<file path="src/rtl/dram_read_mux_pkg.sv">
// TauCfg: shared configuration for the tau array.
// Provides the array size, address/data widths and the cache line geometry
// used by every block sitting around Top_sd. Also carries the DRAM read mux
// credit limit and the tau tag type.
// No ports (package).

package TauCfg;

  localparam int N_TAU          = 4;
  localparam int GLOBAL_ADDR_BW = 32;
  localparam int DATA_BW        = 32;
  localparam int CACHE_SIZE     = 4;

  // Maximum number of memory reads the DRAM mux keeps in flight.
  localparam int DRAM_MAX_OUT   = 8;

  // Tag width needed to name one tau; never narrower than one bit.
  localparam int TAU_IDW        = (N_TAU > 1) ? $clog2(N_TAU) : 1;

  typedef logic [TAU_IDW-1:0] TauId_t;

endpackage

</file>
<file path="src/rtl/dram_mux_rr_arb.sv">
// dram_mux_rr_arb: round-robin arbiter with a rotating priority pointer.
// The grant goes to the first requester at or after the pointer (wrapping),
// and the pointer then moves to one past the winner, so a requester waits at
// most N grants. Shared by the DRAM read and write muxes.
// Ports:
//   clk   in  1  clock
//   rst_n in  1  asynchronous active-low reset (pointer -> 0)
//   req   in  N  request vector
//   en    in  1  grant enable; no grant and no pointer move when low
//   gnt   out N  one-hot grant (or zero)

module dram_mux_rr_arb #(
  parameter int N = 4
) (
  input  logic         clk,
  input  logic         rst_n,
  input  logic [N-1:0] req,
  input  logic         en,
  output logic [N-1:0] gnt
);

  localparam int PW = (N > 1) ? $clog2(N) : 1;

  logic [PW-1:0] ptr;
  logic [PW-1:0] ptr_next;

  // Scan the requesters starting at the pointer; first hit wins.
  always_comb begin
    int  idx;
    logic found;
    gnt      = '0;
    ptr_next = ptr;
    found    = 1'b0;
    idx      = 0;
    for (int i = 0; i < N; i++) begin
      idx = int'(ptr) + i;
      if (idx >= N) begin
        idx = idx - N;
      end
      if (en && !found && req[idx]) begin
        found    = 1'b1;
        gnt[idx] = 1'b1;
        ptr_next = (idx + 1 >= N) ? '0 : PW'(idx + 1);
      end
    end
  end

  always_ff @(posedge clk or negedge rst_n) begin
    if (!rst_n) begin
      ptr <= '0;
    end else begin
      ptr <= ptr_next;
    end
  end

endmodule

</file>
<file path="src/rtl/dram_read_mux.sv">
// dram_read_mux: merges the per-tau DRAM read-address channels onto a single
// memory read port and steers the in-order read data back to the tau that
// issued each request.
// Each granted request has its tau tag pushed into a small order FIFO; the
// FIFO head selects which tau sees the next returned line. Credits
// (outstanding tags) bound the number of reads in flight to MAX_OUT.
// Optional build macro: DRAM_READ_MUX_PERF_EN adds saturating perf counters.
// Ports:
//   i_clk     in   1            clock
//   i_rst     in   1            asynchronous active-low reset
//   ra_rdys   in   N_TAU        per-tau read-address valid
//   ra_acks   out  N_TAU        per-tau read-address accept (one-hot/zero)
//   ra_addrs  in   N_TAU x GBW  per-tau read address
//   mra_rdy   out  1            memory read-address valid (registered)
//   mra_ack   in   1            memory read-address accept
//   mra_addr  out  GBW          memory read address (registered)
//   mra_id    out  IDW          tau tag of the request (registered)
//   mrd_rdy   in   1            memory read-data valid (in order)
//   mrd_ack   out  1            memory read-data accept
//   mrd_data  in   LINE_BW      memory read line
//   rd_rdys   out  N_TAU        per-tau read-data valid
//   rd_acks   in   N_TAU        per-tau read-data accept
//   rd_data   out  LINE_BW      read line, shared by all taus
//   perf_grants       out N_TAU x 32  grants per tau          (perf build)
//   perf_credit_stall out 32  requesting cycles with no credit (perf build)
//   perf_mem_stall    out 32  cycles memory held off a request (perf build)

module dram_read_mux #(
  parameter int N_TAU   = TauCfg::N_TAU,
  parameter int GBW     = TauCfg::GLOBAL_ADDR_BW,
  parameter int LINE_BW = TauCfg::CACHE_SIZE * TauCfg::DATA_BW,
  parameter int MAX_OUT = TauCfg::DRAM_MAX_OUT,
  parameter int IDW     = (N_TAU > 1) ? $clog2(N_TAU) : 1
) (
  input  logic                      i_clk,
  input  logic                      i_rst,
  input  logic [N_TAU-1:0]          ra_rdys,
  output logic [N_TAU-1:0]          ra_acks,
  input  logic [N_TAU-1:0][GBW-1:0] ra_addrs,
  output logic                      mra_rdy,
  input  logic                      mra_ack,
  output logic [GBW-1:0]            mra_addr,
  output logic [IDW-1:0]            mra_id,
  input  logic                      mrd_rdy,
  output logic                      mrd_ack,
  input  logic [LINE_BW-1:0]        mrd_data,
  output logic [N_TAU-1:0]          rd_rdys,
  input  logic [N_TAU-1:0]          rd_acks,
  output logic [LINE_BW-1:0]        rd_data
`ifdef DRAM_READ_MUX_PERF_EN
  ,
  output logic [N_TAU-1:0][31:0]    perf_grants,
  output logic [31:0]               perf_credit_stall,
  output logic [31:0]               perf_mem_stall
`endif
);

  localparam int PW  = $clog2(MAX_OUT);
  localparam int OCW = PW + 1;
  localparam logic [OCW-1:0] FULL = OCW'(MAX_OUT);

  logic [IDW-1:0] fifo_mem [MAX_OUT];
  logic [PW-1:0]  wr_ptr;
  logic [PW-1:0]  rd_ptr;
  logic [OCW-1:0] outstanding;
  logic           fifo_empty;
  logic [IDW-1:0] head;

  logic           can_issue;
  logic           arb_en;
  logic [N_TAU-1:0] gnt;
  logic           grant;
  logic [IDW-1:0] gnt_id;
  logic           pop;

  // The credit check uses the registered count only, so a pop in this cycle
  // cannot open a grant in the same cycle (no rd_acks -> ra_acks path).
  // Grants are also held off while reset is asserted.
  assign can_issue = (!mra_rdy || mra_ack) && (outstanding < FULL);
  assign arb_en    = can_issue && i_rst;

  dram_mux_rr_arb #(
    .N (N_TAU)
  ) u_arb (
    .clk   (i_clk),
    .rst_n (i_rst),
    .req   (ra_rdys),
    .en    (arb_en),
    .gnt   (gnt)
  );

  assign ra_acks = gnt;
  assign grant   = |gnt;

  always_comb begin
    gnt_id = '0;
    for (int t = 0; t < N_TAU; t++) begin
      if (gnt[t]) begin
        gnt_id = IDW'(t);
      end
    end
  end

  // One-entry output register for the memory request channel.
  always_ff @(posedge i_clk or negedge i_rst) begin
    if (!i_rst) begin
      mra_rdy  <= 1'b0;
      mra_addr <= '0;
      mra_id   <= '0;
    end else if (grant) begin
      mra_rdy  <= 1'b1;
      mra_addr <= ra_addrs[gnt_id];
      mra_id   <= gnt_id;
    end else if (mra_ack) begin
      mra_rdy  <= 1'b0;
    end
  end

  // The outstanding count equals the FIFO occupancy, so it doubles as the
  // empty flag.
  assign fifo_empty = (outstanding == '0);
  assign head       = fifo_mem[rd_ptr];

  // Response steering is purely combinational: the head tag picks the tau.
  always_comb begin
    rd_rdys = '0;
    if (mrd_rdy && !fifo_empty) begin
      rd_rdys[head] = 1'b1;
    end
  end

  assign rd_data = mrd_data;
  assign mrd_ack = rd_rdys[head] && rd_acks[head];
  assign pop     = mrd_ack;

  // Order FIFO: tags go in at grant time, come out when a line is delivered.
  always_ff @(posedge i_clk or negedge i_rst) begin
    if (!i_rst) begin
      fifo_mem    <= '{default: '0};
      wr_ptr      <= '0;
      rd_ptr      <= '0;
      outstanding <= '0;
    end else begin
      if (grant) begin
        fifo_mem[wr_ptr] <= gnt_id;
        wr_ptr           <= wr_ptr + 1'b1;
      end
      if (pop) begin
        rd_ptr <= rd_ptr + 1'b1;
      end
      if (grant && !pop) begin
        outstanding <= outstanding + 1'b1;
      end else if (pop && !grant) begin
        outstanding <= outstanding - 1'b1;
      end
    end
  end

  // Returned data with nothing outstanding means the memory side broke the
  // protocol; it is never acked.
  mrd_no_tag: assert property (@(posedge i_clk) disable iff (!i_rst)
                               !(mrd_rdy && fifo_empty));

`ifdef DRAM_READ_MUX_PERF_EN
  // Saturating event counters.
  always_ff @(posedge i_clk or negedge i_rst) begin
    if (!i_rst) begin
      perf_grants       <= '0;
      perf_credit_stall <= '0;
      perf_mem_stall    <= '0;
    end else begin
      for (int t = 0; t < N_TAU; t++) begin
        if (gnt[t] && (perf_grants[t] != '1)) begin
          perf_grants[t] <= perf_grants[t] + 32'd1;
        end
      end
      if ((|ra_rdys) && (outstanding == FULL) && (perf_credit_stall != '1)) begin
        perf_credit_stall <= perf_credit_stall + 32'd1;
      end
      if (mra_rdy && !mra_ack && (perf_mem_stall != '1)) begin
        perf_mem_stall <= perf_mem_stall + 32'd1;
      end
    end
  end
`endif

endmodule

</file>
<file path="config.mk">
export PLATFORM = asap7
export DESIGN_NAME = dram_read_mux
export DESIGN_NICKNAME = d
export VERILOG_FILES = /design/src/rtl/dram_read_mux_pkg.sv /design/src/rtl/dram_mux_rr_arb.sv /design/src/rtl/dram_read_mux.sv
export SDC_FILE = /design/constraint.sdc
export NUM_CORES = 1
export LEC_CHECK = 0
export BUFFER_PORTS_ARGS = -buffer_cell BUFx2_ASAP7_75t_R
export CAP_MARGIN = 10
export CORE_ASPECT_RATIO = 1.5
export CORE_MARGIN = 1
export CORE_UTILIZATION = 43
export CORNER = WC
export DETAILED_ROUTE_END_ITERATION = 16
export GPL_TIMING_DRIVEN = 0
export PLACE_DENSITY_LB_ADDON = 0.15
export SLEW_MARGIN = 20
export SYNTH_ARGS = -nofsm -noshare
export SYNTH_HDL_FRONTEND = slang
export SYNTH_SLANG_ARGS = --single-unit
</file>
<file path="constraint.sdc">
# times in ps, capacitances in fF
create_clock -name i_clk -period 735 [get_ports i_clk]
set_input_delay 110.25 -clock i_clk [delete_from_list [all_inputs] [get_ports i_clk]]
set_output_delay 110.25 -clock i_clk [all_outputs]
set_load 0.5 [all_outputs]
</file>
After elaboration in Yosys (flattened, before gate mapping)
Cells that the tools add are included.
{"block": "word_totals", "reg_bits": 63, "out_inout_bits": 172, "word_cells": 151}
{"block": "classes", "n_addsub": 15, "magnitude_cmp": 23, "muxes": 61, "n_bitwise": 5, "n_reduce_logical": 32}
{"operator": "32-bit by 4-bit greater-or-equal comparator with 1-bit output (second input constant)", "n": 7}
{"operator": "32-bit 2-to-1 mux", "n": 5}
{"operator": "32-bit by 2-bit adder with 32-bit output (second input constant)", "n": 4}
{"operator": "32-bit by 1-bit greater-or-equal comparator with 1-bit output (second input constant)", "n": 4}
{"operator": "32-bit by 4-bit less-than comparator with 1-bit output (second input constant)", "n": 4}
{"operator": "32-bit by 4-bit subtractor with 32-bit output (second input constant)", "n": 3}
{"operator": "32-bit binary-select mux with 2-bit select", "n": 1}
{"operator": "4-bit 2-to-1 mux", "n": 7}
{"operator": "2-bit 2-to-1 mux", "n": 13}
{"operator": "1-bit 2-to-1 mux", "n": 21}
{"operator": "1-bit logical AND", "n": 19}
{"operator": "16-bit bitwise mux", "n": 1}
{"operator": "1-bit binary-select mux with 2-bit select", "n": 6}
{"operator": "4-bit OR", "n": 3}
{"operator": "1-bit demux with 2-bit select", "n": 5}
{"operator": "4-bit greater-or-equal comparator (second input constant)", "n": 2}
{"operator": "3-bit inverter with 4-bit output", "n": 2}
{"operator": "1-bit logical NOT", "n": 7}
{"operator": "2-bit by 2-bit adder with 3-bit output (second input constant)", "n": 2}
{"operator": "3-bit by 1-bit adder with 3-bit output (second input constant)", "n": 2}
{"operator": "2-bit binary-select mux with 3-bit select", "n": 1}
{"operator": "2-bit demux with 3-bit select", "n": 1}
{"operator": "2-bit by 3-bit less-than comparator with 1-bit output (second input constant)", "n": 2}
{"operator": "4-bit by 1-bit adder with 4-bit output (second input constant)", "n": 1}
{"operator": "12 further kinds", "n": 13}

Logic depth before layout (Yosys ltp)
Gate-level depths: netlist of the first run.
{"block": "depth", "ltp_word": 24, "mapped_depth": 11, "mapped_depth_nobuf": 9}

Modules after synthesis
From an unflattened synthesis of the first run, not the netlist that was laid out.
{"block": "hier_totals", "cells_unflattened": 649, "area_unflattened_um2": 78.470}
{"module": "dram_read_mux", "n_inst": 1, "cells_each": 590, "area_per_inst_um2": 71.413, "seq_area_each_um2": 23.124}
{"module": "dram_mux_rr_arb", "n_inst": 1, "cells_each": 59, "area_per_inst_um2": 7.057, "seq_area_each_um2": 0.758}

Worst setup path before layout of the first run
OpenSTA, ideal clock, no wires.
{"block": "synth_timing", "path_type": "reg2out", "from": "register u_arb.ptr[0]", "to": "output port ra_acks[0]", "t_arrival_ps": 503.3, "setup_slack_ps": 121.5, "stages_incl_launch_ff": 11, "n_path_buf": 3, "cell_sequence": "DFFASRHQNx1 > BUFx6f > BUFx3 > AND3x1 > OR2x2 > OR4x1 > OA21x2 > OA211x2 > NAND2x2 > BUFx6f > INVx1"}
{"block": "synth_between", "elab_chain_cells": 19}
{"item": "start, declared", "line": "dram_mux_rr_arb.sv:24", "source": "logic [PW-1:0] ptr;"}
{"item": "start signal, assigned", "line": "dram_mux_rr_arb.sv:52", "source": "ptr <= ptr_next;"}
{"item": "parallel branches: the longest is 18 deep, another holds 32-bit by 4-bit subtractor with 32-bit output"}
{"item": "4-bit 2-to-1 mux (*)", "line": "dram_mux_rr_arb.sv:40", "source": "if (en && !found && req[idx]) begin"}
{"item": "end, declared", "line": "dram_read_mux.sv:38", "source": "output logic [N_TAU-1:0] ra_acks,"}
Mark *: on every way between the ends. The select of a mux whose other input is x is not followed.

Worst setup path in the final report of the first run
{"block": "layout_timing", "from": "input port i_rst", "to": "output port ra_acks[0]"}
{"block": "layout_between", "elab_chain_cells": 15}
{"item": "start, declared", "line": "dram_read_mux.sv:36", "source": "input logic i_rst,"}
{"item": "1-bit logical AND (*)", "line": "dram_read_mux.sv:80", "source": "assign arb_en = can_issue && i_rst;"}
{"item": "1-bit logical AND", "line": "dram_mux_rr_arb.sv:40"}
{"item": "1-bit 2-to-1 mux", "line": "dram_mux_rr_arb.sv:40"}
{"item": "1-bit logical NOT", "line": "dram_mux_rr_arb.sv:40"}
{"item": "1-bit logical AND (2 in a row)", "line": "dram_mux_rr_arb.sv:40"}
{"item": "1-bit 2-to-1 mux", "line": "dram_mux_rr_arb.sv:40"}
{"item": "1-bit logical NOT", "line": "dram_mux_rr_arb.sv:40"}
{"item": "1-bit logical AND (2 in a row)", "line": "dram_mux_rr_arb.sv:40"}
{"item": "1-bit 2-to-1 mux", "line": "dram_mux_rr_arb.sv:40"}
{"item": "1-bit logical NOT", "line": "dram_mux_rr_arb.sv:40"}
{"item": "1-bit logical AND (2 in a row)", "line": "dram_mux_rr_arb.sv:40"}
{"item": "4-bit 2-to-1 mux (*)", "line": "dram_mux_rr_arb.sv:40"}
Mark *: on every way between the ends. The rest lies on a longest branch, timed or not.

==> results of run 1 <==
cell families after synthesis:
group	after synthesis	synth area share
xor+xnor	9	0.0191
other cells	1	0.000578
buf+inv	241	0.213
compound gates	150	0.227
flops	63	0.315
simple gates	187	0.225
Yosys cell counts, drive strengths merged, types with 5 or more instances:
| cell | number | area (um^2) |
|---|---|---|
| OR3 | 31 | 2.73 |
| OAI21 | 6 | 0.700 |
| BUF | 176 | 13.3 |
| AND4 | 10 | 1.02 |
| OR4 | 5 | 0.510 |
| OA21 | 24 | 2.45 |
| DFFASRHQN | 63 | 23.9 |
| NAND2 | 30 | 2.74 |
| AND3 | 11 | 0.977 |
| AO21 | 41 | 3.60 |
| XNOR2 | 8 | 1.28 |
| NOR2 | 8 | 0.700 |
| OA211 | 31 | 3.62 |
| AOI21 | 9 | 1.05 |
| AND2 | 87 | 7.61 |
| INV | 65 | 2.87 |
| AO221 | 16 | 2.33 |
| OA22 | 18 | 2.62 |
per-stage QoR:
step | cell area, um^2 | TNS (ps) | power, W | instances | util
after floorplan | 78.4 | 0 | 0.000353 | 713 | -
after detailed placement | 105 | -600 | 0.000423 | 1144 | 0.611
after global placement | 105 | -5713 | 0.000421 | 1142 | 0.608
after CTS | 108 | 0 | 0.000485 | 1165 | 0.625
final | 108 | 0 | 0.000483 | 1169 | 0.627
after global routing | 108 | -5.21 | 0.000504 | 1169 | 0.627
flip-flops by register name, indices dropped and copies added (netlist names):
register and count:
wr_ptr 3, mra_id 2, rd_ptr 3, mra_rdy 1, fifo_mem 16, mra_addr 32
outstanding 4, u_arb.ptr 2
final timing paths:
kind / slack [ps] / startpoint / depth (start not counted) / to
min in group i_clk: 27 / mra_ack / 2 / mra_rdy
max in group asynchronous: 601 / i_rst / 3 / mra_addr[12]
hold / removal: 22 / i_rst / 1 / mra_addr[26]
setup / recovery: 15 / i_rst / 12 / ra_acks[0]
setup reg to reg: 111 / u_arb.ptr[1] / 11 / mra_addr[22]
hold reg to reg: 84 / fifo_mem[2] / 1 / fifo_mem[2]
worst max-delay path: cells and delay by family:
family                 cells  cell delay (ps)
AO/OA/AOI/OAI              4              205
AND/OR/NAND/NOR            2               75
buffers and inverters      6              203
final cells by class:
class / count / share of cell area
plain buffers: 175 / 0.123
clock buffers: 12 / 0.0139
clock inverters: 4 / 0.00284
inverters: 65 / 0.0267
multi-input cells: 346 / 0.333
flip-flops and latches: 63 / 0.221
well taps: 118 / 0.0319
tie cells: 63 / 0.0255
repair buffers: 323 / 0.223
layer usage:
| metal | vias to the layer above | wire (um) | part of all wire |
|---|---|---|---|
| M7 | - | 0 | 0 |
| M3 | 614 | 1010 | 0.45 |
| M2 | 3436 | 639 | 0.28 |
| M4 | 254 | 319 | 0.14 |
| M1 | 2754 | - | - |
| M6 | 0 | 0 | 0 |
| M5 | 0 | 295 | 0.13 |
power by group:
| group | switching (W) | internal, W |
|---|---|---|
| sequential | 0.0000149 | 0.000117 |
| clock | 0.0000295 | 0.0000315 |
| combinational | 0.000123 | 0.000166 |
repair_timing:
action,CTS,global route
setup buffers,5,4
gates resized for setup,3,3
cloned,1,0
pin swaps,3,1
setup endpoints to repair,1,2
==> out/qor.csv, run 1 <==
stage;metric;value;unit
place;place_hpwl;1.98;mm
power;leakage;1240;nW
detailed_routing;drtIter0Drc;128;
die;initial_core_util;0.440;
die;die_area;234;um^2
clock_tree;cts_tree;built;
clock_tree;clockRootBuffer;BUFx4;
die;ios;440;
clock_tree;hold_buffers;0;
worst_setup_path;crit_path_frequent_cell;OA211x2;
global_routing;grt_pass1_wl;3.47;mm
run_status;status;finished clean;
clock_tree;cts_sinks;63;
die;fp.dieW;12.8;um
global_routing;first_global_vias;7172;
cells_and_area;seq_area;23.9;um^2
cells_and_area;area_delta_synth_final;42.6;%
sta;setup_ws;15.1;ps
synthesis;synth_ff_type;DFFASRHQNx1;
worst_setup_path;cp_slowest_cell;OA211x2;
sta;fin_crit_sh;0.979;
sta;fmax;1390;MHz
synthesis;syn_inst;651;
sta;whs;22.4;ps
clock_tree;numCtsBuffers;9;
clock_tree;clk_pin_slew;32;ps
global_routing;globalRoutem4Util;0.0683;
worst_setup_path;path_cells;BUFx4 > BUFx12f > BUFx16f > OA211x2 > OA21x2 > AND3x4 > AOI221x1 > OA211x2 > NAND2x2 > BUFx6f > INVx1 > BUFx2;
synthesis;synth.avg_cell_area;0.116;um^2
sta;rsz0062_at_grt;yes;
worst_setup_path;cp-end-kind;output pin;
sta;hold_viol_final;0;
global_routing;gr-usage-m3;0.219;
worst_setup_path;crit_arrival;610;ps
hold_path;hp-class;input port to asynchronous set/reset pin;
cells_and_area;layout_commonest_cell;BUFx2;
power;power-per-cell-area;4480;nW/um^2
place;dp_slack;-99.0;ps
cells_and_area;diodes;0;
detailed_routing;drc;0;
run;maxCapViolCount;0;
sta;min_period;720;ps
sta;drv_slew;0;
worst_setup_path;critPathKind;input port to output pin;
cells_and_area;final_nets;1314;
synthesis;synth-seq-cells;63;
place;place.gp.congestion;0.565;
detailed_routing;firstDrtPassIters;3;
detailed_routing;vias;7058;
global_routing;grt_overflow;0;
synthesis;async_flop_share;1.00;
global_routing;busiest_layer;M3;
worst_setup_path;cp-start-kind;input port;
detailed_routing;wl;2.27;mm
detailed_routing;viasPerCell;6.04;
sta;setup-violations-final;0;
cells_and_area;fill_cells;1046;
sta;tightest_slew;84.1;ps
synthesis;synth_cell_types;33;
detailed_routing;antenna_left;0;
power;peakVddDrop;2.40;mV
sta;fin_worst_skew;6.36;ps
die;die_h;18.3;um
synthesis;ys_seq_area_frac;0.315;
clock_tree;cts_max_level;3;
sta;relSlewSlack;0.737;
die;core_area;172;um^2
worst_setup_path;slowest_delay;74;ps
worst_setup_path;crit_fanout;32;
cells_and_area;final_cell_mix;BUFx2, AND2x2, DFFASRHQNx1, TIEHIx1, INVx1;
worst_setup_path;cp.required;625;ps
clock_tree;cts_buffer_depth;2;
global_routing;use_m2;0.194;
synthesis;syn-cell-area;75.7;um^2
synthesis;ys_warn_count;1;
cells_and_area;drive_gt1_frac;0.660;
detailed_routing;wl_per_cell;1.94;um
global_routing;grt_max_degree;33;
clock_tree;worstSkewPairLatency;91;ps
place;numPortBuffers;311;
global_routing;grt_usage;0.115;
cells_and_area;multiInputGateArea;35.9;um^2
die;rows;59;
No activity file was read; power rests on OpenSTA's default activity.
==> run 2, diff against run 1 <==
- CORE_ASPECT_RATIO: 1.5 -> default
- PLACE_DENSITY: default -> 0.89
- PLACE_DENSITY_LB_ADDON: 0.15 -> default
==> run 2 against run 1 <==
Against the previous run:
- maximum frequency increased by 0.15%
- die area decreased by 0.47%
- final cell count decreased by 2.0%
- non-clock buffer count decreased by 1
- routed wire length increased by 7.1%
- register-to-register slack got worse by 5 ps
- worst hold slack got worse by 8.4 ps
- clock-buffer cell count unchanged
- sequential share of layout area increased by 0.17 points
- combinational power about the same
- utilization decreased by 0.25 points
- global-route usage increased by 0.78 points
- critical endpoint unchanged
- largest cell class unchanged
- largest power group unchanged
==> out/qor.csv, run 2 (synthesis results as in run 1) <==
stage;metric;value;unit
detailed_routing;viasPerCell;6.47;
worst_setup_path;cp-start-kind;register;
cells_and_area;drive_gt1_frac;0.658;
detailed_routing;antenna_left;0;
worst_setup_path;crit_arrival;609;ps
sta;min_period;719;ps
worst_setup_path;cp-end-kind;output pin;
worst_setup_path;cp.required;625;ps
power;peakVddDrop;1.22;mV
clock_tree;clockRootBuffer;BUFx4;
detailed_routing;vias;7415;
power;finalPower;0.000487;W
sta;relSlewSlack;0.665;
worst_setup_path;r2r_start;u_arb.ptr[0];
die;initial_core_util;0.441;
sta;hold_viol_final;0;
hold_path;hp-class;input port to asynchronous set/reset pin;
sta;fin_worst_skew;6.77;ps
global_routing;first_global_vias;7279;
run;maxCapViolCount;0;
place;place_hpwl;2.06;mm
sta;tightest_slew;107;ps
detailed_routing;drc;0;
detailed_routing;m4_length;481;um
power;power-per-cell-area;4540;nW/um^2
cells_and_area;regMostFlops;mra_addr;
run_status;status;finished clean;
cells_and_area;area_delta_synth_final;41.5;%
worst_setup_path;r2r_cells;11;
cells_and_area;top_regs;mra_addr x32, fifo_mem x16, outstanding x4;
global_routing;globalRoutem4Util;0.0867;
sta;whs;14.0;ps
global_routing;use_m2;0.244;
global_routing;grt_usage;0.123;
worst_setup_path;regToRegEndpoint;mra_addr[30];
cells_and_area;multiInputGateArea;35.8;um^2
clock_tree;clk_pin_slew;33;ps
clock_tree;numCtsBuffers;9;
detailed_routing;drtIter0Drc;132;
global_routing;gr-usage-m3;0.206;
cells_and_area;fill_cells;919;
detailed_routing;wl_per_cell;2.12;um
worst_setup_path;crit_fanout;6;
clock_tree;cts_buffer_depth;2;
die;die_area;233;um^2
cells_and_area;largest_reg_flops;32;
global_routing;grt_overflow;0;
die;die_h;15.3;um
global_routing;grt_max_degree;20;
cells_and_area;final_nets;1313;
die;fp.dieW;15.3;um
die;rows;48;
sta;setup-violations-final;0;
sta;fmax;1390;MHz
clock_tree;cts_max_level;3;
place;place.gp.congestion;0.626;
detailed_routing;wl;2.43;mm
clock_tree;worstSkewPairLatency;93;ps
place;numPortBuffers;311;
cells_and_area;diodes;0;
worst_setup_path;critPathKind;register to output pin;
global_routing;grt_pass1_wl;3.57;mm
sta;drv_slew;0;
die;core_area;171;um^2
clock_tree;cts_sinks;63;
die;ios;440;
cells_and_area;layout_commonest_cell;BUFx2;
cells_and_area;seq_area;23.9;um^2
clock_tree;cts_tree;built;
cells_and_area;final_cell_mix;BUFx2, AND2x2, INVx1, DFFASRHQNx1, TIEHIx1;
detailed_routing;firstDrtPassIters;4;
worst_setup_path;rrSetupSlack;106;ps
power;leakage;1240;nW
cells_and_area;finish.utilization;0.625;
detailed_routing;dr_wl_m3;959;um
detailed_routing;wl_m2;703;um
sta;fin_crit_sh;0.978;
global_routing;busiest_layer;M2;
run 2: per-layer routing:
metal / share of wire / up-vias
M7: 0 / -
M6: 0 / 0
M5: 0.12 / 0
M4: 0.20 / 285
M3: 0.40 / 761
M2: 0.29 / 3616
M1: - / 2753
run 2: critical path, cell delays in order, from the launching register on:
cell and delay (ps):
DFFASRHQNx1 109, BUFx6f 43, NAND2x1 19, OA211x2 48
AO21x2 43, AND3x4 51, AOI221x1 35, OA211x2 75
NAND2x2 23, BUFx6f 32, INVx1 10, BUFx2 27
run 2: final cells by class:
class                   instances  area share
multi-input cells             346       0.334
repair buffers                321       0.224
flip-flops and latches         63       0.223
plain buffers                 176       0.124
inverters                      65      0.0268
well taps                      96      0.0261
tie cells                      63      0.0257
clock buffers                  12      0.0137
clock inverters                 4     0.00299
run 2: worst max path at each step:
stage / from / to / slack (ps) / cells after the start
floorplan: u_arb.ptr[0] / ra_acks[0] / 121 / 10
global placement: i_rst / ra_acks[0] / -201 / 11
detailed placement: i_rst / ra_acks[0] / -60 / 12
finish: u_arb.ptr[0] / ra_acks[0] / 16 / 11
global route: u_arb.ptr[0] / ra_acks[0] / -4 / 11
CTS: u_arb.ptr[0] / ra_acks[0] / 3 / 11
run 2: repair_timing:
| item | CTS | global route |
|---|---|---|
| pin swaps | 3 | 1 |
| cloned | 2 | 0 |
| hold buffers | 0 | 0 |
| setup buffers | 4 | 2 |
| setup endpoints to repair | 1 | 1 |
| gates resized for setup | 3 | 2 |
| hold endpoints to repair | 0 | 0 |
run 2: report_power, final:
group | internal (W) | leakage, nW | switching, W | total [W]
clock network | 0.0000308 | 30.6 | 0.0000298 | 0.0000606
registers | 0.000117 | 159 | 0.0000156 | 0.000132
logic | 0.000167 | 1050 | 0.000126 | 0.000294
run 2: stage by stage:
step                      area [um^2]  worst slack, ps  setup TNS, ps  instances
after CTS                         107             3.01              0       1144
after global placement            104             -201          -4807       1120
after floorplan                  78.4              121              0        713
final                             107             16.1              0       1146
after detailed placement          104            -60.5           -104       1122
after global routing              107            -3.50          -3.50       1146
==> run 3, diff against run 2 <==
==> constraint.sdc (replaced) <==
# times in ps, capacitances in fF
create_clock -name i_clk -period 735 [get_ports i_clk]
set_input_delay 147 -clock i_clk [delete_from_list [all_inputs] [get_ports i_clk]]
set_output_delay 147 -clock i_clk [all_outputs]
set_load 0.5 [all_outputs]
==> run 3 against run 2 <==
Against the previous run:
- die area unchanged
- clock-buffer cell count did not move
- critical path depth is 1 lower
- combinational power rose by 2%
- non-clock buffer count is 14 higher
- register-to-register slack lost 85 ps
- utilization rose by 0.86 points
- design area is 1.4% higher
- largest power group unchanged
==> out/qor.csv, run 3 (synthesis results as in run 1) <==
stage;metric;value;unit
global_routing;grt_usage;0.124;
die;rows;48;
clock_tree;cts_buffer_depth;2;
cells_and_area;stdcell_area;109;um^2
hold_path;hp-class;input port to asynchronous set/reset pin;
clock_tree;clockRootBuffer;BUFx4;
die;fp.dieW;15.3;um
global_routing;first_global_vias;7338;
detailed_routing;drtIter0Drc;134;
cells_and_area;drive_gt1_frac;0.666;
worst_setup_path;cp-start-kind;register;
detailed_routing;antenna_left;0;
worst_setup_path;cp-endpoint;ra_acks[0];
sta;setup-violations-final;0;
sta;fmax;1390;MHz
global_routing;grt_pass1_wl;3.60;mm
sta;fin_worst_skew;6.55;ps
global_routing;grt_overflow;0;
cells_and_area;final_cell_mix;BUFx2, AND2x2, DFFASRHQNx1, TIEHIx1, INVx1;
die;die_h;15.3;um
run_status;status;finished clean;
worst_setup_path;critPathKind;register to output pin;
die;core_area;171;um^2
worst_setup_path;crit_arrival;570;ps
cells_and_area;fill_cells;907;
place;placed_cells;1122;
cells_and_area;regMostFlops;mra_addr;
sta;min_period;717;ps
place;numPortBuffers;311;
place;place.gp.congestion;0.626;
detailed_routing;drc;0;
cells_and_area;instances_no_fill;1160;
detailed_routing;wl;2.48;mm
die;die_area;233;um^2
die;ios;440;
worst_setup_path;rrSetupSlack;21;ps
cells_and_area;layout_commonest_cell;BUFx2;
worst_setup_path;regToRegEndpoint;mra_addr[5];
die;initial_core_util;0.441;
clock_tree;worstSkewPairLatency;92;ps
worst_setup_path;cp-startpoint;u_arb.ptr[0];
detailed_routing;viasPerCell;6.47;
detailed_routing;vias;7510;
detailed_routing;firstDrtPassIters;3;
power;leakage;1270;nW
cells_and_area;finish.utilization;0.633;
cells_and_area;final_nets;1327;
sta;hold_viol_final;0;
cells_and_area;area_delta_synth_final;43.5;%
cells_and_area;top_regs;mra_addr x32, fifo_mem x16, outstanding x4;
power;peakVddDrop;1.24;mV
worst_setup_path;crit_fanout;10;
global_routing;grt_max_degree;20;
clock_tree;numCtsBuffers;9;
cells_and_area;diodes;0;
clock_tree;cts_tree;built;
worst_setup_path;cp.required;588;ps
place;place_hpwl;2.06;mm
sta;drv_slew;0;
cells_and_area;largest_reg_flops;32;
worst_setup_path;cp-end-kind;output pin;
sta;relSlewSlack;0.687;
power;finalPower;0.000493;W
clock_tree;cts_sinks;63;
place;placed_area;104;um^2
worst_setup_path;r2r_start;u_arb.ptr[0];
clock_tree;clk_pin_slew;32;ps
detailed_routing;wl_per_cell;2.13;um
run;maxCapViolCount;0;
sta;tightest_slew;100;ps
power;power-per-cell-area;4540;nW/um^2
worst_setup_path;r2r_cells;17;
clock_tree;cts_max_level;3;
sta;fin_crit_sh;0.975;
[run 3: cell types whose count changed in the layout (fill, tap and decap cells not counted), sizes merged]
cell  delta
BUF     +14
[run 3: through the flow]
| step | setup WS (ps) | hold WS [ps] | setup TNS (ps) |
|---|---|---|---|
| 2_1_floorplan | 55.7 | 80.9 | 0 |
| 3_3_place_gp | -275 | 84.8 | -6991 |
| 3_5_place_dp | -134 | 85.6 | -628 |
| 4_1_cts | -2.63 | 46.3 | -2.63 |
| 5_1_grt | -4.10 | 42.6 | -4.10 |
| 6_report | 18.0 | 50.7 | 0 |
[run 3: how the worst min path moves through the flow]
stage,startpoint,to,slack (ps),cells past startpoint
2_1_floorplan,fifo_mem[2],fifo_mem[2],81,1
3_3_place_gp,fifo_mem[2],fifo_mem[2],85,1
3_5_place_dp,fifo_mem[2],fifo_mem[2],86,1
4_1_cts,i_rst,mra_addr[21],46,1
5_1_grt,i_rst,mra_addr[21],43,1
6_report,i_rst,mra_addr[21],51,1
[run 3: routing by layer]
metal	wire length, um	vias to the layer above	track usage	share of wire
M7	0	-	0	0
M6	0	0	0	0
M5	283	0	0.0799	0.11
M4	494	286	0.0878	0.20
M3	991	801	0.210	0.40
M2	706	3643	0.244	0.29
M1	-	2780	-	-
[run 3: repair_timing]
action / 4_1_cts / 5_1_grt
resized for setup: 10 / 6
hold buffers: 0 / 0
cloned: 1 / 0
pin swaps: 4 / 4
setup endpoints to repair: 2 / 8
setup buffers: 11 / 12
[run 3: report_power, final]
group | internal, W | total [W] | switching, W
registers | 0.000117 | 0.000132 | 0.0000155
logic | 0.000170 | 0.000300 | 0.000129
clock network | 0.0000308 | 0.0000604 | 0.0000296
[run 3: final cells by class]
| cell class | instances | area [um^2] | area share |
|---|---|---|---|
| clock inverter | 4 | 0.321 | 0.00295 |
| sequential | 63 | 23.9 | 0.220 |
| buffer | 174 | 13.3 | 0.122 |
| multi-input combinational | 346 | 36.0 | 0.331 |
| inverter | 65 | 2.90 | 0.0267 |
| timing repair buffer | 337 | 25.2 | 0.232 |
| tie | 63 | 2.76 | 0.0254 |
| tap | 96 | 2.80 | 0.0258 |
| clock buffer | 12 | 1.47 | 0.0136 |
[run 3: critical path, cell delays in order (launching register included)]
cell         delay (ps)
DFFASRHQNx1          96
BUFx6f               43
BUFx12f              33
AND3x1               25
OR2x2                37
OR4x1                64
OA21x2               43
OA211x2              64
NAND2x2              30
INVx2                14
BUFx3                26
